## config.mk

```make
export PLATFORM = asap7
export DESIGN_NAME = pid_ctrl_param
export DESIGN_NICKNAME = d
export VERILOG_FILES = /design/src/rtl/pid_pkg.sv /design/src/rtl/pid_decimator.sv /design/src/rtl/pid_ctrl_param.sv
export SDC_FILE = /design/constraint.sdc
export NUM_CORES = 1
export LEC_CHECK = 0
export BUFFER_PORTS_ARGS = -buffer_cell BUFx3_ASAP7_75t_R
export CAP_MARGIN = 20
export CELL_PAD_IN_SITES_DETAIL_PLACEMENT = 0
export CELL_PAD_IN_SITES_GLOBAL_PLACEMENT = 1
export CORE_AREA = 1 1 12.5 21.3
export CORNER = TC
export DETAILED_ROUTE_END_ITERATION = 10
export DIE_AREA = 0 0 13.5 22.3
export PLACE_DENSITY_LB_ADDON = 0.1
export REMOVE_ABC_BUFFERS = 1
export SLEW_MARGIN = 40
export SYNTH_ARGS = -nofsm -noshare
export SYNTH_HDL_FRONTEND = slang
export SYNTH_SLANG_ARGS = --single-unit
```

## constraint.sdc

```tcl
# times in ps, capacitances in fF
create_clock -name clk -period 660 [get_ports clk]
set_input_delay 33 -clock clk [delete_from_list [all_inputs] [get_ports clk]]
set_output_delay 33 -clock clk [all_outputs]
set_load 5 [all_outputs]
```

## src/rtl/pid_pkg.sv

```systemverilog
// pid_pkg: default widths, deadband threshold and saturation helpers for the PID controller.
// Latency: n/a (constants and pure functions only).
// Backpressure: n/a.
package pid_pkg;

   localparam int PID_ERR_W   = 13;
   localparam int PID_DRV_W   = 12;
   localparam int PID_INTG_W  = 18;
   localparam int PID_D_DEPTH = 3;
   localparam int PID_D_SAT_W = 9;
   localparam int PID_D_SHIFT = 1;
   localparam int PID_DBAND   = 4;

   // clamp v into the closed range [lo, hi]
   function automatic int clamp_range(input int v, input int lo, input int hi);
      int r;
      r = v;
      if (v < lo) begin
         r = lo;
      end else if (v > hi) begin
         r = hi;
      end
      return r;
   endfunction

   // saturate v to the range representable by a w-bit two's complement value
   function automatic int sat_signed(input int v, input int w);
      return clamp_range(v, -(1 <<< (w - 1)), (1 <<< (w - 1)) - 1);
   endfunction

endpackage

```

## src/rtl/pid_decimator.sv

```systemverilog
// pid_decimator: free-running wrap counter; o_decim_full marks the all-ones count.
// Latency: o_decim_full is combinational from the counter register.
// Backpressure: none, the counter never stalls.
module pid_decimator #(
   parameter int DEC_W = 15
)(
   input  logic i_clk,
   input  logic i_rst,
   output logic o_decim_full
);

   logic [DEC_W-1:0] r_cnt;

   // count every clock, wrapping from all-ones back to zero
   always_ff @(posedge i_clk or posedge i_rst) begin
      if (i_rst) begin
         r_cnt <= '0;
      end else begin
         r_cnt <= r_cnt + DEC_W'(1);
      end
   end

   assign o_decim_full = &r_cnt;

endmodule

```

## src/rtl/pid_ctrl_param.sv

```systemverilog
// pid_ctrl_param: PID motor assist, signed error in, clipped unsigned drive magnitude out.
// Latency: drv_vld pulses exactly 2 clk after err_vld; optional deadband via PID_DEADBAND_EN.
// Backpressure: none, a new sample is accepted every cycle with no stall.
module pid_ctrl_param
   import pid_pkg::*;
#(
   parameter int ERR_W    = PID_ERR_W,
   parameter int DRV_W    = PID_DRV_W,
   parameter int INTG_W   = PID_INTG_W,
   parameter int D_DEPTH  = PID_D_DEPTH,
   parameter int D_SAT_W  = PID_D_SAT_W,
   parameter int D_SHIFT  = PID_D_SHIFT,
   parameter int FAST_SIM = 1
)(
   input  logic             clk,
   input  logic             rst,
   input  logic             err_vld,
   input  logic [ERR_W-1:0] error,
   input  logic             not_pedaling,
   output logic [DRV_W-1:0] drv_mag,
   output logic             drv_vld,
   output logic             sat_hi,
   output logic             sat_lo
);

   localparam int DEC_W    = (FAST_SIM != 0) ? 15 : 20;
   localparam int P_W      = ERR_W + 1;
   localparam int D_W      = D_SAT_W + D_SHIFT;
   localparam int SUM_W    = DRV_W + 3;
   localparam int INTG_MAX = (1 << (INTG_W - 1)) - 1;

   logic                    w_decim_full;
   logic signed [ERR_W-1:0] w_err;
   logic                    w_upd;
   int                      w_intg_next;
   int                      w_d_raw;
   logic signed [D_W-1:0]   w_d_term;
   logic signed [SUM_W-1:0] w_sum;

   logic [INTG_W-1:0]       r_intg;
   logic signed [ERR_W-1:0] r_hist [D_DEPTH];
   logic                    r_s1_vld;
   logic signed [P_W-1:0]   r_p;
   logic [DRV_W-1:0]        r_i;
   logic signed [D_W-1:0]   r_d;
   logic [DRV_W-1:0]        r_drv_mag;
   logic                    r_drv_vld;
   logic                    r_sat_hi;
   logic                    r_sat_lo;

   pid_decimator #(
      .DEC_W (DEC_W)
   ) u_dec (
      .i_clk        (clk),
      .i_rst        (rst),
      .o_decim_full (w_decim_full)
   );

`ifdef PID_DEADBAND_EN
   // errors within the deadband are treated as exactly zero everywhere downstream
   assign w_err = ((int'($signed(error)) <= PID_DBAND) && (int'($signed(error)) >= -PID_DBAND))
                  ? '0 : $signed(error);
`else
   assign w_err = $signed(error);
`endif

   // integrator and history advance only on a valid sample in a decimation slot
   assign w_upd       = err_vld && w_decim_full;
   assign w_intg_next = clamp_range(int'(r_intg) + int'(w_err), 0, INTG_MAX);

   // derivative against the oldest held sample, evaluated on every valid sample
   assign w_d_raw  = int'(w_err) - int'(r_hist[D_DEPTH-1]);
   assign w_d_term = D_W'(sat_signed(w_d_raw, D_SAT_W) <<< D_SHIFT);

   // all three terms sign-extended; the I term is non-negative so it gets a zero sign bit
   assign w_sum = SUM_W'(r_p) + SUM_W'($signed({1'b0, r_i})) + SUM_W'(r_d);

   // integrator: clamped accumulate, cleared whenever the rider is not pedaling
   always_ff @(posedge clk or posedge rst) begin
      if (rst) begin
         r_intg <= '0;
      end else if (not_pedaling) begin
         r_intg <= '0;
      end else if (w_upd) begin
         r_intg <= INTG_W'(w_intg_next);
      end
   end

   // decimated error history used by the derivative
   always_ff @(posedge clk or posedge rst) begin
      if (rst) begin
         for (int k = 0; k < D_DEPTH; k++) begin
            r_hist[k] <= '0;
         end
      end else if (w_upd) begin
         r_hist[0] <= w_err;
         for (int k = 1; k < D_DEPTH; k++) begin
            r_hist[k] <= r_hist[k-1];
         end
      end
   end

   // stage 1: capture P, pre-update I and D for each valid sample
   always_ff @(posedge clk or posedge rst) begin
      if (rst) begin
         r_s1_vld <= 1'b0;
         r_p      <= '0;
         r_i      <= '0;
         r_d      <= '0;
      end else begin
         r_s1_vld <= err_vld;
         if (err_vld) begin
            r_p <= P_W'(w_err);
            r_i <= r_intg[INTG_W-2 -: DRV_W];
            r_d <= w_d_term;
         end
      end
   end

   // stage 2: sum, clip to the unsigned drive range and flag saturation
   always_ff @(posedge clk or posedge rst) begin
      if (rst) begin
         r_drv_vld <= 1'b0;
         r_drv_mag <= '0;
         r_sat_hi  <= 1'b0;
         r_sat_lo  <= 1'b0;
      end else begin
         r_drv_vld <= r_s1_vld;
         if (r_s1_vld) begin
            if (w_sum[SUM_W-1]) begin
               r_drv_mag <= '0;
               r_sat_hi  <= 1'b0;
               r_sat_lo  <= 1'b1;
            end else if (|w_sum[SUM_W-2:DRV_W]) begin
               r_drv_mag <= '1;
               r_sat_hi  <= 1'b1;
               r_sat_lo  <= 1'b0;
            end else begin
               r_drv_mag <= w_sum[DRV_W-1:0];
               r_sat_hi  <= 1'b0;
               r_sat_lo  <= 1'b0;
            end
         end
      end
   end

   assign drv_mag = r_drv_mag;
   assign drv_vld = r_drv_vld;
   assign sat_hi  = r_sat_hi;
   assign sat_lo  = r_sat_lo;

endmodule

```

==> results.sh, run 1 <==
export IMPL_outcome="completed"
export IMPL_rr_worst_depth=16
export IMPL_path_clk_slew_ps=16
export IMPL_rsz0062_at_grt="no"
export IMPL_chipWidth_um=13.5
export IMPL_overflow=0
export IMPL_synth_common_cells="DFFASRHQNx1 (121), INVx1 (85), NAND2x1 (69), OA21x2 (60), AND2x2 (49)"
export IMPL_drtPass1Iterations=4
export IMPL_drt_iter0_drc=106
export IMPL_finalWirelength_mm=2.19
export IMPL_worst_slew_pin_slew_ps=183
export IMPL_ys_seq_area_share_pct=39.6
export IMPL_antenna_cells=0
export IMPL_slew_viol_final=0
export IMPL_switchingPower_w=0.000230
export IMPL_finalCritPeriodShare_pct=87.3
export IMPL_final_setup_tns_ps=0
export IMPL_yosys_area_top_type="DFFASRHQNx1"
export IMPL_yosysMostFrequentCell="DFFASRHQNx1"
export IMPL_slew_limit_headroom_pct=42.9
export IMPL_dieHeight_um=22.3
export IMPL_synthAdderAreaFrac_pct=5.70
export IMPL_synth_async_reset_ratio_pct=100
export IMPL_path_max_fanout=8
export IMPL_grt_max_degree=57
export IMPL_p_int_w=0.000443
export IMPL_dieArea_sq_um=301
export IMPL_root_buffer="BUFx4"
export IMPL_hold_class="in -> reg"
export IMPL_p_clk_share_pct=34.4
export IMPL_seqPwrFrac_pct=30.9
export IMPL_fmax_ghz=1.74
export IMPL_end_kind="register"
export IMPL_synthFlopType="DFFASRHQNx1"
export IMPL_pwr_share_comb_pct=34.7
export IMPL_synth_area_sq_um=116
export IMPL_switching_share_pct=34.2
export IMPL_setup_viol=0
export IMPL_gp_congestion=0.566
export IMPL_yosys_warnings=1
export IMPL_synth_comb_area_leader="compound AO/OA/AOI/OAI gates"
export IMPL_vdd_drop_max_uv=1410
export IMPL_pre_cts_ws_ps=87.0
export IMPL_clk_latency_ps=87
export IMPL_drv_cap=0
export IMPL_cts_buffer_depth=2
export IMPL_cts_buffers=17
export IMPL_synthCells=796
export IMPL_period_minus_slack_ps=576
export IMPL_final_hold_viol_count=0
export IMPL_wl_per_cell_um=1.96
export IMPL_grt_pass1_vias=7238
export IMPL_synth_top_area_share_pct=39.6
export IMPL_via_count=7495
export IMPL_htree_levels=4
export IMPL_synthXorXnorAreaFrac_pct=10.9
export IMPL_clock_skew_ps=7.16
export IMPL_start_util_pct=50.7
export IMPL_critical_path_arrival_ps=641
export IMPL_syn_area_per_cell_sq_um=0.146
export IMPL_yosys_area_share_simple_pct=17.3
export IMPL_ys_types=38
export IMPL_cts_sinks=121
export IMPL_grtUsageTotal_pct=9.32
export IMPL_critPathRequiredTime_ps=726
export IMPL_p_leak_nw=96.4
export IMPL_port_buffers=31
export IMPL_area_growth_pct=15.0
export IMPL_cts_tree="done"
export IMPL_ios=32
export IMPL_grt_pass1_wl_mm=3.54
export IMPL_post_cts_resized=0
export IMPL_hold_depth=3
export IMPL_synth_compound_area_share_pct=20.1
export IMPL_coreArea_sq_um=229
export IMPL_dp_hpwl_mm=1.65
export IMPL_fin_ws_ps=84.0
export IMPL_rows=74
export IMPL_ant_nets=0
export IMPL_start_kind="register"
export IMPL_fillCellCount=1226
export IMPL_synth_seq_cells=121
export IMPL_nets=988
export IMPL_drive_gt1_share_pct=37.4
export IMPL_yosys_top_cells_area="DFFASRHQNx1 (40%), XNOR2x2 (5.7%), OA21x2 (5.3%), XOR2x2 (5.3%), NAND2x1 (5.2%)"
export IMPL_viasPerCell=6.71
export IMPL_utilization_pct=58.3
export IMPL_power_density_nw_per_um2=5050
export IMPL_drc_errors=0
export IMPL_crit_type="reg -> reg"
## per-layer routing
layer / vias to the layer above / global-route usage, % / wire length, um
M4: 49 / 2.21 / 124
M3: 311 / 22.2 / 1290
M2: 4291 / 17.4 / 717
M6: 0 / 0 / 0
M1: 2844 / - / -
M7: - / 0 / 0
M5: 0 / 2.98 / 58
## power by group through the flow
stage	clock network (W)	registers [W]	logic (W)
floorplan	0	0.000212	0.000186
CTS	0.000235	0.000209	0.000234
global route	0.000243	0.000209	0.000245
finish	0.000231	0.000208	0.000234
global placement	0	0.000212	0.000227
detailed placement	0	0.000212	0.000231
## cell usage in the layout, fill, tap and decap left out, types with 4 or more instances in the layout
cell	instances
TIEHIx1	121
AOI211x1	5
OR2x2	21
AND2x2	49
INVx3	7
XOR2x2	38
AND4x1	7
BUFx10	17
AOI21x1	31
AO21x1	28
FAx1	15
OA211x2	13
BUFx3	37
AO32x1	4
AND3x1	13
NAND2x1	69
AO221x1	20
BUFx2	32
AO22x1	11
XNOR2x2	41
DFFASRHQNx1	121
NOR3x1	4
MAJx2	27
OAI22x1	4
OA21x2	60
OR4x1	7
OAI21x1	8
INVx1	84
OR5x1	4
NOR2x1	17
OR3x1	27
## critical path, cell delays in order, from the launching register on
cell and delay, ps:
DFFASRHQNx1 71, OR2x2 33, FAx1 30, INVx1 17
MAJx2 32, OA21x2 27, OA21x2 29, AO21x1 28
AO21x1 26, MAJx2 29, MAJx2 27, INVx1 12
FAx1 64, OR5x1 31, OAI21x1 35, NAND2x1 31
AO22x1 27
## metrics by stage
step	std cells	hold slack (ps)	area (sq um)	power [W]
floorplan	866	22.6	118	0.000397
global placement	1051	56.0	125	0.000439
detailed placement	1053	48.7	126	0.000443
CTS	1115	0.562	133	0.000677
global route	1117	0.0303	133	0.000697
finish	1117	6.18	133	0.000674
## flip-flops by register name (all words and copies together), names as in the netlist
name         count
r_hist          39
r_intg          17
u_dec.r_cnt     15
r_p             13
drv_mag         12
r_i             12
r_d              9
drv_vld          1
r_s1_vld         1
sat_hi           1
sat_lo           1
## logic make-up (layout without fill, tap and decap cells)
logic type,after synthesis,count (layout)
DFF,121,121
xor gates and xnor gates,79,79
adders and majority gates,42,42
and+or+nand+nor,221,221
AOI/OAI and AO/OA,197,197
other,1,121
buffers and inverters,135,188
## worst paths after layout
| kind | start | end | slack [ps] |
|---|---|---|---|
| setup / recovery | r_hist[0]$_DFFE_PP0P_ | r_d[7]$_DFFE_PP0P_ | 84 |
| hold / removal | error[6] | r_p[6]$_DFFE_PP0P_ | 6 |
| setup reg to reg | r_hist[0]$_DFFE_PP0P_ | r_d[7]$_DFFE_PP0P_ | 84 |
| hold reg to reg | r_hist[25]$_DFFE_PP0P_ | r_hist[12]$_DFFE_PP0P_ | 52 |
| max in group asynchronous | rst | r_hist[2]$_DFFE_PP0P_ | 569 |
| min in group asynchronous | rst | r_p[3]$_DFFE_PP0P_ | 11 |
## what timing repair did
item / 4_1_cts / 5_1_grt
setup buffers: 0 / 0
hold buffers: 30 / 0
hold endpoints to repair: 68 / 0
## cell type report
| class | count | area [sq um] | area share, % |
|---|---|---|---|
| clock inverters | 12 | 1.30 | 0.973 |
| repair buffers | 71 | 6.21 | 4.66 |
| multi-input cells | 539 | 62.7 | 47.0 |
| tie cells | 121 | 5.29 | 3.97 |
| inverters | 85 | 3.75 | 2.81 |
| well taps | 148 | 4.32 | 3.24 |
| clock buffers | 20 | 3.92 | 2.94 |
| flip-flops and latches | 121 | 45.9 | 34.4 |
Note: power is estimated with default switching activity, not from simulation.
==> run 2, diff against run 1 <==
--- a/config.mk
+++ b/config.mk
@@ -9,10 +9,10 @@
 export CAP_MARGIN = 20
 export CELL_PAD_IN_SITES_DETAIL_PLACEMENT = 0
 export CELL_PAD_IN_SITES_GLOBAL_PLACEMENT = 1
-export CORE_AREA = 1 1 12.5 21.3
+export CORE_AREA = 1 1 12.1 20.6
 export CORNER = TC
 export DETAILED_ROUTE_END_ITERATION = 10
-export DIE_AREA = 0 0 13.5 22.3
+export DIE_AREA = 0 0 13.1 21.6
 export PLACE_DENSITY_LB_ADDON = 0.1
 export REMOVE_ABC_BUFFERS = 1
 export SLEW_MARGIN = 40
==> constraint.sdc (replaced) <==
# times in ps, capacitances in fF
create_clock -name clk -period 670 [get_ports clk]
set_input_delay 33.5 -clock clk [delete_from_list [all_inputs] [get_ports clk]]
set_output_delay 33.5 -clock clk [all_outputs]
set_load 5 [all_outputs]
==> run 2 against run 1 <==
  * Clock power up 2%
  * Largest cell class unchanged
  * Flip-flop and latch count unchanged
  * Via count down 0.69%
==> results.sh, run 2 (synthesis results as in run 1) <==
export IMPL_hold_buffers=27
export IMPL_r2r_start="r_p[4]$_DFFE_PP0P_"
export IMPL_fmax_ghz=1.76
export IMPL_cts_tree="done"
export IMPL_crit_path_top_delay_cell="FAx1"
export IMPL_coreArea_sq_um=215
export IMPL_crit_type="reg -> reg"
export IMPL_period_minus_slack_ps=567
export IMPL_rsz0062_at_grt="no"
export IMPL_cp_cell_sequence="INVx1, FAx1, OR2x2, MAJx2, AND3x1, OA22x2, OR3x1, OA21x2, XNOR2x2, AND4x1, AO21x1, AO221x1"
export IMPL_ios=32
export IMPL_rr_worst_depth=12
export IMPL_hold_depth=3
export IMPL_grt_pass1_wl_mm=3.54
export IMPL_postPlaceCellArea_sq_um=126
export IMPL_path_max_fanout=13
export IMPL_critical_path_arrival_ps=630
export IMPL_path_buf_inv=1
export IMPL_top_register="r_hist"
export IMPL_finalWirelength_mm=2.16
export IMPL_finalCritPeriodShare_pct=84.6
export IMPL_cts_setup_buffers=0
export IMPL_wl_per_cell_um=1.95
export IMPL_vdd_drop_max_uv=3100
export IMPL_utilization_pct=61.8
export IMPL_hold_path_end="r_p[6]$_DFFE_PP0P_"
export IMPL_nets=983
export IMPL_rows=72
export IMPL_start_util_pct=53.9
export IMPL_root_buffer="BUFx4"
export IMPL_clk_latency_ps=85
export IMPL_antenna_cells=0
export IMPL_clock_skew_ps=4.86
export IMPL_end_kind="register"
export IMPL_drv_cap=0
export IMPL_largestRegisters="r_hist (39), r_intg (17), u_dec.r_cnt (15)"
export IMPL_dieArea_sq_um=283
export IMPL_path_clk_slew_ps=15
export IMPL_worst_slew_pin_slew_ps=179
export IMPL_ant_nets=0
export IMPL_fin_area_sq_um=133
export IMPL_hold_ws_ps=6.41
export IMPL_drive_gt1_share_pct=37.0
export IMPL_chipWidth_um=13.1
export IMPL_critical_path_top_delay_family="adder cells"
export IMPL_gp_congestion=0.562
export IMPL_viasPerCell=6.72
export IMPL_drtPass1Iterations=4
export IMPL_grt_pass1_vias=7295
export IMPL_drt_iter0_drc=157
export IMPL_area_growth_pct=14.7
export IMPL_p_leak_nw=96.5
export IMPL_reg2reg_slack_ps=103
export IMPL_power_w=0.000671
export IMPL_final_setup_tns_ps=0
export IMPL_slew_viol_final=0
export IMPL_power_density_nw_per_um2=5040
export IMPL_grtUsageTotal_pct=9.93
export IMPL_via_count=7443
export IMPL_slew_limit_headroom_pct=44.0
export IMPL_setup_viol=0
export IMPL_final_cell_mix="DFFASRHQNx1 (121), TIEHIx1 (121), INVx1 (84), NAND2x1 (69), OA21x2 (60)"
export IMPL_cts_buffer_depth=2
export IMPL_largest_reg_flops=39
export IMPL_overflow=0
export IMPL_htree_levels=4
export IMPL_start_kind="register"
export IMPL_crit_cells=12
export IMPL_dp_hpwl_mm=1.62
export IMPL_slowest_delay_ps=125
export IMPL_post_cts_resized=0
export IMPL_grt_max_degree=56
export IMPL_cts_sinks=121
export IMPL_cts_buffers=17
export IMPL_drc_errors=0
export IMPL_final_hold_viol_count=0
export IMPL_critPathRequiredTime_ps=733
export IMPL_dieHeight_um=21.6
export IMPL_port_buffers=31
export IMPL_hold_class="in -> reg"
export IMPL_outcome="completed"
export IMPL_hp_start="error[6]"
export IMPL_timing_rr_end="drv_mag[9]$_DFFE_PP0P_"
[run 2: changes by cell type in the layout (fill, tap and decap cells not counted)]
cell / change
CKINVDCx5p33: -1
INVx5: -1
INVx6: -3
BUFx8: +2
INVx4: +2
BUFx16f: -1
BUFx10: +2
BUFx24: +1
BUFx6f: +1
BUFx3: -3
INVx3: -5
[run 2: area by class of cell]
type	count	area, sq um
fill	1160	82.2
multi-input combinational	539	62.7
sequential	121	45.9
timing repair buffer	66	5.99
tie	121	5.29
clock buffer	27	4.90
tap	144	4.20
inverter	85	3.75
clock inverter	4	0.335
[run 2: stage by stage]
stage          setup slack, ps  cells
2_1_floorplan             20.2    866
3_3_place_gp               115   1045
3_5_place_dp               105   1047
4_1_cts                    104   1105
5_1_grt                   81.8   1107
6_report                   103   1107
[run 2: where the power goes]
group	internal, W	switching, W
clock	0.000149	0.0000863
sequential	0.000195	0.00000986
combinational	0.000112	0.000118
[run 2: layer usage]
layer / vias to the layer above / routed length (um) / part of all wire [%] / global-route usage, %
M7: - / 0 / 0 / 0
M5: 0 / 52 / 2.4 / 3.37
M6: 0 / 0 / 0 / 0
M3: 250 / 1290 / 60 / 23.7
M1: 2833 / - / - / -
M2: 4323 / 719 / 33 / 18.8
M4: 37 / 92 / 4.3 / 1.89
[run 2: tightest hold or removal path, stage by stage]
cell and delay, ps:
BUFx2 15, BUFx3 26, OA21x2 29
[run 2: worst max path at each step]
| stage | startpoint | to | slack [ps] |
|---|---|---|---|
| global route | r_p[4]$_DFFE_PP0P_ | drv_mag[0]$_DFFE_PP0P_ | 82 |
| detailed placement | r_p[4]$_DFFE_PP0P_ | drv_mag[11]$_DFFE_PP0P_ | 105 |
| CTS | r_hist[0]$_DFFE_PP0P_ | r_d[6]$_DFFE_PP0P_ | 104 |
| global placement | r_p[6]$_DFFE_PP0P_ | drv_mag[0]$_DFFE_PP0P_ | 115 |
| floorplan | u_dec.r_cnt[0]$_DFF_PP0_ | r_intg[13]$_DFFE_PP0P_ | 20 |
| finish | r_p[4]$_DFFE_PP0P_ | drv_mag[9]$_DFFE_PP0P_ | 103 |
